## config.mk

```make
export PLATFORM = ihp-sg13g2
export DESIGN_NAME = moore_t_fsm
export DESIGN_NICKNAME = d
export VERILOG_FILES = /design/src/rtl/moore_t_fsm.sv
export SDC_FILE = /design/constraint.sdc
export NUM_CORES = 1
export LEC_CHECK = 0
export BUFFER_PORTS_ARGS = -buffer_cell sg13g2_buf_2
export CORE_AREA = 18 18 81 84
export CTS_CLUSTER_DIAMETER = 60
export DETAILED_ROUTE_END_ITERATION = 16
export DIE_AREA = 0 0 99 102
export PLACE_DENSITY = 0.3
export SYNTH_ARGS = -nofsm -noshare
export SYNTH_HDL_FRONTEND = slang
export SYNTH_SLANG_ARGS = --single-unit
export TNS_END_PERCENT = 30
```

## constraint.sdc

```tcl
create_clock -name clk -period 0.8 [get_ports clk]
set_input_delay 0.24 -clock clk [delete_from_list [all_inputs] [get_ports clk]]
set_output_delay 0.24 -clock clk [all_outputs]
set_load 0.1 [all_outputs]
```

## src/rtl/moore_t_fsm.sv

```systemverilog
// moore_t_fsm: overlapping serial pattern detector (Moore machine).
// State k means the last k received bits equal the first k pattern bits.
// The state register is built from T flip-flops (toggle when T=1). The
// transition table is derived from PATTERN at elaboration time with a
// KMP-style longest prefix/suffix search.
module moore_t_fsm #(
  parameter int                  PAT_LEN = 4,
  parameter logic [PAT_LEN-1:0]  PATTERN = 4'b1011
) (
  input  logic clk,
  input  logic reset,
  input  logic x,
  output logic z
);

  localparam int             SW     = $clog2(PAT_LEN + 1);
  localparam int             NENC   = 2 ** SW;
  localparam logic [SW-1:0]  S_FULL = SW'(PAT_LEN);

  // Next state from state k on input bit xb. The candidate string is the
  // first k pattern bits followed by xb. Pattern bit j (j = 0 first on the
  // wire) is PATTERN[PAT_LEN-1-j]. Returns the longest pattern prefix that is
  // also a suffix of the string, capped at PAT_LEN. Lengths are tried in
  // ascending order so the last hit is the longest.
  function automatic int next_k(input int k, input logic xb);
    int   best;
    int   idx;
    logic ok;
    logic sb;
    logic pb;
    best = 0;
    for (int l = 1; l <= PAT_LEN; l++) begin
      if (l <= k + 1) begin
        ok = 1'b1;
        for (int j = 0; j < PAT_LEN; j++) begin
          if (j < l) begin
            idx = k + 1 - l + j;
            if (idx == k) begin
              sb = xb;
            end else begin
              sb = PATTERN[PAT_LEN-1-idx];
            end
            pb = PATTERN[PAT_LEN-1-j];
            if (sb != pb) begin
              ok = 1'b0;
            end
          end
        end
        if (ok) begin
          best = l;
        end
      end
    end
    return best;
  endfunction

  // Transition table indexed by the full state encoding; encodings above
  // PAT_LEN are unused and map back to S0 for either input value.
  logic [SW-1:0] tbl0_s [NENC];
  logic [SW-1:0] tbl1_s [NENC];

  for (genvar g = 0; g < NENC; g++) begin : g_tbl
    if (g <= PAT_LEN) begin : g_used
      localparam logic [SW-1:0] N0 = SW'(next_k(g, 1'b0));
      localparam logic [SW-1:0] N1 = SW'(next_k(g, 1'b1));
      assign tbl0_s[g] = N0;
      assign tbl1_s[g] = N1;
    end else begin : g_unused
      assign tbl0_s[g] = '0;
      assign tbl1_s[g] = '0;
    end
  end

  logic [SW-1:0] state_q;
  logic [SW-1:0] state_d;
  logic [SW-1:0] nxt_s;
  logic [SW-1:0] t_s;
  logic          z_q;
  logic          z_d;

  // Next-state lookup, T inputs, toggled state bits and output decode.
  always_comb begin
    nxt_s   = '0;
    t_s     = '0;
    state_d = state_q;
    z_d     = 1'b0;
    if (x) begin
      nxt_s = tbl1_s[state_q];
    end else begin
      nxt_s = tbl0_s[state_q];
    end
    t_s = state_q ^ nxt_s;
    for (int i = 0; i < SW; i++) begin
      if (t_s[i]) begin
        state_d[i] = ~state_q[i];
      end else begin
        state_d[i] = state_q[i];
      end
    end
    // z_q tracks (state_q == PAT_LEN) exactly: it is decoded from the value
    // the state register is about to load, so z never sees x directly.
    if (state_d == S_FULL) begin
      z_d = 1'b1;
    end else begin
      z_d = 1'b0;
    end
  end

  // T flip-flop state bits and output flop, asynchronously cleared by reset.
  always_ff @(posedge clk or posedge reset) begin
    if (reset) begin
      state_q <= '0;
      z_q     <= 1'b0;
    end else begin
      state_q <= state_d;
      z_q     <= z_d;
    end
  end

  assign z = z_q;

endmodule

```

======== After elaboration in Yosys (flattened, before gate mapping) ========
Memories as Yosys holds them, arrays and structs flattened.
Index checks and enable logic that the tools add are counted.
word-level totals
  flip-flop bits (word level) ............. 4
  ROM bits ................................ 48
  logic and storage cells ................. 20
  memories ................................ 2
memory list
  memory           words  bits a word  rd ports  clocked after Yosys merged registers in  wr ports  line  RTL
  (no name shown)  8      3            1         0                                        0         88    nxt_s = tbl1_s[state_q];
  (no name shown)  8      3            1         0                                        0         90    nxt_s = tbl0_s[state_q];
operators by class
  magnitude comparators ................... 1
  equality and inequality tests ........... 1
  muxes and demuxes ....................... 9
  bitwise gates (word level) .............. 5
operators by type and width
  operator              count
  $mux W3               5
  $ge A4 B4 Y1 const B  1
  $mux W1               4
  $not A3 Y4            1
  $eq A3 B3 Y1 const B  1
  $not A1 Y1            3
  $xor A3 B3 Y3         1

======== Logic depth before layout (Yosys ltp) ========
Gate-level depths: netlist (run 1).
  word-level depth ........................ 9
  gate-level depth with buffers ........... 3
  gate-level depth less buffers ........... 3

======== Worst setup path after synthesis (run 1) ========
No wires, ideal clock.
  kind .................................... register to register
  start point ............................. register state_q[2]
  end point ............................... register state_q[1]
  library setup time ...................... 121 ps
  arrival time ............................ 803 ps
  required time ........................... 679 ps
  path slack .............................. -125 ps
  cell stages (with the launch flop) ...... 4
  cell sequence ........................... dfrbpq_1 > nor2_2 > nor2b_1 > or3_1
between the ends
  word-level cells in the longest chain between the ends .. 7
ends and longest elaborated chain
  what                                            line    RTL
  start, declared                                 74      logic [SW-1:0] state_q;
  start signal, assigned                          115     state_q <= state_d;
  $not A3 Y4 (not written as such) *              88, 90
  $mem_v2 Z8 W3, on equally long branches         -
  $mux W3, on equally long branches (2 in a row)  90, 88
  $mux W3 *                                       87      if (x) begin
  $xor A3 B3 Y3 *                                 92      t_s = state_q ^ nxt_s;
  $mux W1 *                                       94      if (t_s[i]) begin
  named net state_d[1]                            75      logic [SW-1:0] state_d;
The timed path passes the listed nets; every way through them passes the cells marked *. The select of a mux whose other input is x is not followed.

==> results of run 1 <==
## cell usage after synthesis
cell type | count | share of area [%]
nor4_2 | 1 | 8.1
dfrbpq_1 | 3 | 55
nor2b_1 | 1 | 3.4
a21oi_1 | 1 | 3.4
inv_2 | 1 | 2.7
inv_1 | 3 | 6.1
nand2_1 | 1 | 2.7
or3_1 | 1 | 4.7
o21ai_1 | 1 | 3.4
nor2_2 | 1 | 4.1
nor3_1 | 2 | 6.8
## worst paths after layout
| kind | start | end | slack [ns] | cells after the start |
|---|---|---|---|---|
| setup / recovery | state_q[2]$_DFF_PP0_ | z | 0.07 | 1 |
| hold / removal | x | state_q[0]$_DFF_PP0_ | 0.28 | 3 |
| setup reg to reg | state_q[2]$_DFF_PP0_ | state_q[1]$_DFF_PP0_ | 0.18 | 3 |
| hold reg to reg | state_q[1]$_DFF_PP0_ | state_q[2]$_DFF_PP0_ | 0.32 | 2 |
| max in group asynchronous | reset | state_q[0]$_DFF_PP0_ | 0.43 | 2 |
| min in group asynchronous | reset | state_q[2]$_DFF_PP0_ | 0.35 | 2 |
## final cells by class
| class | instances | area (sq um) |
|---|---|---|
| flip-flops and latches | 3 | 149 |
| inverters | 4 | 23.6 |
| clock buffers | 3 | 27.2 |
| repair buffers | 3 | 41.7 |
| multi-input cells | 9 | 98.0 |
| fillers | 316 | 3670 |
| clock inverters | 1 | 5.44 |
## placed cells by master, fill, tap and decap left out
cell and n:
nor4_2 1, a21oi_1 1, nor2b_1 1, o21ai_1 1
nor3_1 2, dfrbpq_1 2, buf_8 1, nor2_2 1
buf_2 5, inv_1 4, inv_2 1, dfrbpq_2 1
or3_1 1, nand2_1 1
## metrics by stage
step	util (%)	setup WS, ns
global placement	7.42	0.128
CTS	8.37	0.0174
finish	8.60	0.0687
global route	8.60	0.0325
floorplan	-	0.0619
detailed placement	7.42	0.123
## kinds of logic (layout without fill, tap and decap cells)
family	after synthesis	in the layout	share of synthesized area (%)
AOI/OAI and AO/OA	2	2	6.76
buffers and inverters	4	11	8.78
DFF	3	3	54.7
and+or+nand+nor	7	7	29.7
## where the power goes
part | switching, mW | total [mW] | internal [mW]
Sequential | 0.00916 | 0.227 | 0.218
Combinational | 0.0204 | 0.0367 | 0.0163
Clock | 0.0511 | 0.128 | 0.0769
## metal layers
layer,vias to the layer above,global-route usage (%),routed length (um)
Metal5,-,0,0
Metal4,0,0,1
Metal3,2,1.37,196
Metal2,49,2.63,292
Metal1,67,-,-
## what timing repair did
item                                   in CTS  in global routing
setup endpoints to repair                   1                  1
resized for setup                           1                  1
endpoints found under the hold margin       0                  0
==> flow_summary.json, run 1 <==
{
  "clock_latency_ns": 0.14,
  "grt_usage_pct": 0.970,
  "drt_iter0_drc": 24,
  "yosysSeqAreaShare_pct": 54.7,
  "syn_to_final_growth_pct": 28.4,
  "ys_seq_elements": 3,
  "min_period_ns": 0.731,
  "synth_area_sq_um": 269,
  "period_share_pct": 91.4,
  "cp-start-kind": "flip-flop",
  "worstSetupPathType": "flip-flop to primary output",
  "clock_path_buffers": 2,
  "cpPeakStageDelay_ns": 0.23,
  "power_per_cell_area_nw_per_um2": 1140,
  "relSlewSlack_pct": 96.1,
  "dp.cells": 19,
  "final_max_slew_viol_count": 0,
  "grt_first_pass_wirelength_um": 820,
  "cts_tree": "built",
  "io_buffer_count": 3,
  "rows": 17,
  "design_area_sq_um": 345,
  "finalPower_uw": 392,
  "critPathSlowestCell": "dfrbpq_2",
  "avgSynthCellArea_sq_um": 16.8,
  "n_antenna_cell": 0,
  "gp_congestion": 0.471,
  "dieArea_sq_um": 10100,
  "finClkSkew_ns": 0.00372,
  "cts_made_buffers": 3,
  "ant_nets": 0,
  "synth_cell_type_count": 11,
  "hp-class": "primary input to flip-flop",
  "die_h_um": 102,
  "largest_reg_flops": 3,
  "setup_viol": 0,
  "cts_hold_buf": 0,
  "dpl_cell_area_sq_um": 298,
  "coreArea_sq_um": 4010,
  "reg.largest.list": "state_q (3)",
  "grt_max_degree": 7,
  "tightest_slew_ns": 0.0987,
  "nets": 27,
  "die_x_um": 99,
  "taps": 0,
  "leakage_nw": 228,
  "grt_overflow": 0,
  "h-tree-depth": 1,
  "drive_gt1_share_pct": 43.5,
  "outcome": "complete, no violations",
  "cp_max_fo": 6,
  "hold_slack_ns": 0.284,
  "synth_nets": 19,
  "drcViolationCount": 0,
  "critPathBufInv": 1,
  "wirelength_um": 490,
  "worst_ep_required_time_ns": 0.56,
  "drv_fanout": 0,
  "final_cells": 23,
  "tns_ns": 0,
  "cp_cell_sequence": "buf_8",
  "largest-register": "state_q",
  "first_pass_iters": 2,
  "antenna_found_initial": 0,
  "numClockSinks": 3,
  "io_pins": 4,
  "grt_pass1_vias": 136,
  "hold_violations": 0,
  "crit_path_end_kind": "primary output",
  "cp.arrival_ns": 0.49,
  "rsz0062_at_grt": "no",
  "postCtsSetupRepairBufs": 0,
  "cp_top_family": "flip-flops",
  "synthCells": 16,
  "clock.fmax_ghz": 1.37,
  "routedWlPerCell_um": 21.3,
  "vias": 118,
  "clk_pin_slew_ns": 0.03,
  "initial_core_util_pct": 6.70,
  "viasPerCell": 5.13,
  "root_buffer": "buf_2",
  "yosys_warnings": 1,
  "maxCapViolCount": 0,
  "peakVddDrop_v": 0.00301
}
(Power assumes the default switching activity.)
==> run 2, diff against run 1 <==
==> constraint.sdc (replaced) <==
create_clock -name clk -period 0.8 [get_ports clk]
set_input_delay 0.12 -clock clk [delete_from_list [all_inputs] [get_ports clk]]
set_output_delay 0.12 -clock clk [all_outputs]
set_load 0.1 [all_outputs]
==> flow_summary.json, run 2 (synthesis results as in run 1) <==
{
  "ant_nets": 0,
  "dpl_cell_area_sq_um": 298,
  "pre_cts_ws_ns": 0.199,
  "routedWlPerCell_um": 21.2,
  "power_per_cell_area_nw_per_um2": 1170,
  "rrSetupSlack_ns": 0.20,
  "worst_ep_required_time_ns": 0.68,
  "hp-class": "primary input to flip-flop",
  "die_x_um": 99,
  "largest_reg_flops": 3,
  "maxCapViolCount": 0,
  "worstSetupPathType": "flip-flop to primary output",
  "first_pass_iters": 2,
  "nets": 27,
  "seqPwrFrac_pct": 59.0,
  "p_sw_uw": 76.9,
  "clock_latency_ns": 0.14,
  "design_area_sq_um": 330,
  "drive_gt1_share_pct": 43.5,
  "cp_top_family": "buffers and inverters",
  "numClockSinks": 3,
  "peakVddDrop_v": 0.000740,
  "finClkSkew_ns": 0.00312,
  "critPathSlowestCell": "buf_2",
  "power.share.clock_pct": 32.5,
  "postCtsSetupRepairBufs": 0,
  "setup_ws_ns": 0.0938,
  "p_comb_share_pct": 8.6,
  "wirelength_um": 488,
  "io_buffer_count": 3,
  "dp.cells": 19,
  "final_common_cell": "buf_2",
  "clock_path_buffers": 2,
  "min_period_ns": 0.706,
  "place.detailed.hpwl_um": 398,
  "crit_path_end_kind": "primary output",
  "n_antenna_cell": 0,
  "tns_ns": 0,
  "setup_viol": 0,
  "antenna_found_initial": 0,
  "syn_to_final_growth_pct": 23.0,
  "cpPeakStageDelay_ns": 0.23,
  "h-tree-depth": 1,
  "reg.largest.list": "state_q (3)",
  "internal_power_uw": 308,
  "cp_max_fo": 6,
  "final_max_slew_viol_count": 0,
  "period_share_pct": 88.3,
  "hold_violations": 0,
  "grt_first_pass_wirelength_um": 835,
  "viasPerCell": 5.30,
  "root_buffer": "buf_2",
  "largest-register": "state_q",
  "clock.fmax_ghz": 1.42,
  "taps": 0,
  "dieArea_sq_um": 10100,
  "cp.arrival_ns": 0.59,
  "cts_resized": 0,
  "rows": 17,
  "final_cells": 23,
  "final_cell_mix": "buf_2, inv_1, nor3_1, dfrbpq_1",
  "clk_pin_slew_ns": 0.03,
  "cp_cell_sequence": "buf_2",
  "critPathBufInv": 1,
  "die_h_um": 102,
  "cts_tree": "built",
  "drcViolationCount": 0,
  "grt_usage_pct": 0.907,
  "io_pins": 4,
  "coreArea_sq_um": 4010,
  "vias": 122,
  "relSlewSlack_pct": 91.5,
  "leakage_nw": 228,
  "switching_share_pct": 20.0,
  "cts_hold_buf": 0,
  "drt_iter0_drc": 1,
  "grt_overflow": 0,
  "cts_made_buffers": 3,
  "tightest_slew_ns": 0.214,
  "gp_congestion": 0.471,
  "outcome": "complete, no violations",
  "initial_core_util_pct": 6.70,
  "cp-start-kind": "flip-flop",
  "rsz0062_at_grt": "no",
  "grt_max_degree": 7,
  "drv_fanout": 0,
  "grt_pass1_vias": 133
}
## run 2: changes by cell type in the layout (fill, tap and decap cells not counted)
| cell | before | now |
|---|---|---|
| buf_2 | 5 | 6 |
| buf_8 | 1 | 0 |
## run 2: area by class of cell
cell class | count | area (sq um)
Timing Repair Buffer | 3 | 27.2
Sequential cell | 3 | 149
Fill cell | 317 | 3680
Multi-Input combinational cell | 9 | 98.0
Inverter | 4 | 23.6
Clock inverter | 1 | 5.44
Clock buffer | 3 | 27.2
## run 2: routing by layer
metal / vias up / GRT usage, % / routed length (um)
Metal5: - / 0 / 0
Metal4: 0 / 0 / 0
Metal3: 0 / 1.37 / 223
Metal2: 55 / 2.35 / 264
Metal1: 67 / - / -
## run 2: power groups by stage
stage,Combinational (mW),Clock (mW),Sequential (mW)
floorplan,0.0170,0,0.234
global placement,0.0335,0,0.229
detailed placement,0.0333,0,0.229
CTS,0.0334,0.129,0.227
global route,0.0378,0.142,0.228
finish,0.0331,0.125,0.227
## run 2: path summary, 6_finish.rpt
path / depth (start not counted) / startpoint / endpoint
max: 1 / state_q[2]$_DFF_PP0_ / z
min: 3 / x / state_q[0]$_DFF_PP0_
max reg2reg: 3 / state_q[2]$_DFF_PP0_ / state_q[1]$_DFF_PP0_
min reg2reg: 1 / state_q[2]$_DFF_PP0_ / state_q[2]$_DFF_PP0_
max in group asynchronous: 2 / reset / state_q[0]$_DFF_PP0_
min in group asynchronous: 2 / reset / state_q[2]$_DFF_PP0_
## run 2: through the flow
stage | hold slack, ns | utilization [%] | total power [mW]
global route | 0.165 | 8.24 | 0.408
global placement | 0.304 | 7.42 | 0.263
CTS | 0.163 | 8.24 | 0.390
detailed placement | 0.301 | 7.42 | 0.262
floorplan | 0.205 | - | 0.251
finish | 0.164 | 8.24 | 0.385
==> run 3, diff against run 2 <==
--- a/config.mk
+++ b/config.mk
@@ -5,11 +5,11 @@
 export SDC_FILE = /design/constraint.sdc
 export NUM_CORES = 1
 export LEC_CHECK = 0
-export BUFFER_PORTS_ARGS = -buffer_cell sg13g2_buf_2
 export CORE_AREA = 18 18 81 84
 export CTS_CLUSTER_DIAMETER = 60
 export DETAILED_ROUTE_END_ITERATION = 16
 export DIE_AREA = 0 0 99 102
+export DONT_BUFFER_PORTS = 1
 export PLACE_DENSITY = 0.3
 export SYNTH_ARGS = -nofsm -noshare
 export SYNTH_HDL_FRONTEND = slang
==> flow_summary.json, run 3 (synthesis results as in run 1) <==
{
  "setup_viol": 0,
  "rsz0062_at_grt": "no",
  "tns_ns": 0,
  "cp_max_fo": 6,
  "period_share_pct": 87.4,
  "hp-class": "primary input to flip-flop",
  "worst_ep_required_time_ns": 0.68,
  "die_x_um": 99,
  "min_period_ns": 0.699,
  "internal_power_uw": 305,
  "drv_fanout": 0,
  "h-tree-depth": 1,
  "maxCapViolCount": 0,
  "finClkSkew_ns": 0.000721,
  "coreArea_sq_um": 4010,
  "cp_cell_sequence": "buf_2",
  "reg.largest.list": "state_q (3)",
  "relSlewSlack_pct": 91.5,
  "switching_share_pct": 18.7,
  "ant_nets": 0,
  "fin_util_pct": 7.78,
  "largest-register": "state_q",
  "cpPeakStageDelay_ns": 0.23,
  "rows": 17,
  "taps": 0,
  "fill_cells": 315,
  "wl_metal2_um": 257,
  "root_buffer": "buf_2",
  "worstSetupPathType": "flip-flop to primary output",
  "first_pass_iters": 2,
  "rrSetupSlack_ns": 0.20,
  "vias": 113,
  "nets": 25,
  "wl_metal4_um": 0,
  "clock_latency_ns": 0.13,
  "cts_resized": 0,
  "n_antenna_cell": 0,
  "drt_iter0_drc": 1,
  "grt_first_pass_wirelength_um": 799,
  "clk_pin_slew_ns": 0.03,
  "cp.arrival_ns": 0.58,
  "wl_metal3_um": 214,
  "final_cells": 21,
  "cts_hold_buf": 0,
  "regArea_sq_um": 149,
  "cts_made_buffers": 3,
  "outcome": "complete, no violations",
  "initial_core_util_pct": 6.70,
  "cp-start-kind": "flip-flop",
  "grt_max_degree": 7,
  "p_sw_uw": 70.1,
  "cts_tree": "built",
  "routedWlPerCell_um": 22.4,
  "place.detailed.hpwl_um": 387,
  "io_buffer_count": 0,
  "viasPerCell": 5.38,
  "gp_congestion": 0.470,
  "final_max_slew_viol_count": 0,
  "syn_to_final_growth_pct": 16.2,
  "clock.fmax_ghz": 1.43,
  "dpl_cell_area_sq_um": 279,
  "grt_pass1_vias": 132,
  "hold_violations": 0,
  "power.share.clock_pct": 32.0,
  "die_h_um": 102,
  "postCtsSetupRepairBufs": 0,
  "crit_path_end_kind": "primary output",
  "grt_overflow": 0,
  "wirelength_um": 471,
  "tightest_slew_ns": 0.213,
  "power_per_cell_area_nw_per_um2": 1200,
  "design_area_sq_um": 312,
  "clock_path_buffers": 2,
  "largest_reg_flops": 3,
  "final_cell_mix": "inv_1, buf_2, nor3_1, dfrbpq_1",
  "dp.cells": 17,
  "io_pins": 4,
  "leakage_nw": 230,
  "cp_top_family": "buffers and inverters",
  "p_comb_share_pct": 7.5,
  "numClockSinks": 3,
  "drcViolationCount": 0,
  "multi_input_area_sq_um": 98.0,
  "antenna_found_initial": 0,
  "drive_gt1_share_pct": 38.1,
  "dieArea_sq_um": 10100,
  "critPathBufInv": 1,
  "seqPwrFrac_pct": 60.5,
  "peakVddDrop_v": 0.00304,
  "critPathSlowestCell": "buf_2",
  "grt_usage_pct": 0.949
}
-- run 3: path summary, 6_finish.rpt --
kind,startpoint,to,depth (start not counted)
min in group asynchronous,reset,state_q[2]$_DFF_PP0_,1
hold / removal,x,state_q[0]$_DFF_PP0_,2
setup / recovery,state_q[2]$_DFF_PP0_,z,1
hold reg to reg,state_q[2]$_DFF_PP0_,state_q[2]$_DFF_PP0_,1
max in group asynchronous,reset,state_q[1]$_DFF_PP0_,1
setup reg to reg,state_q[2]$_DFF_PP0_,state_q[1]$_DFF_PP0_,3
-- run 3: metrics by stage --
stage | hold WS, ns | power [mW] | setup WS (ns)
finish | 0.0799 | 0.376 | 0.101
detailed placement | 0.218 | 0.258 | 0.202
global route | 0.0736 | 0.396 | 0.0626
CTS | 0.0762 | 0.380 | 0.0861
global placement | 0.224 | 0.258 | 0.185
floorplan | 0.205 | 0.251 | 0.0619
-- run 3: layer usage --
| metal | GRT usage (%) | up-vias | share of wire (%) |
|---|---|---|---|
| Metal4 | 0 | 0 | 0 |
| Metal5 | 0 | - | 0 |
| Metal1 | - | 63 | - |
| Metal2 | 2.26 | 50 | 55 |
| Metal3 | 1.60 | 0 | 45 |
-- run 3: worst register-to-register path, stage delays in order (launching register included) --
cell,delay (ns)
dfrbpq_2,0.22
inv_2,0.04
nor4_2,0.13
or3_1,0.11
-- run 3: layout make-up --
cell class	instances	share of cell area, %
inverters	4	7.56
flip-flops and latches	3	47.7
clock buffers	3	8.72
multi-input cells	9	31.4
repair buffers	1	2.91
clock inverters	1	1.74
-- run 3: power by group through the flow --
stage,Clock [mW],Combinational (mW),Sequential [mW]
floorplan,0,0.0170,0.234
global placement,0,0.0286,0.230
detailed placement,0,0.0284,0.230
CTS,0.124,0.0284,0.228
global route,0.135,0.0321,0.229
finish,0.120,0.0282,0.227
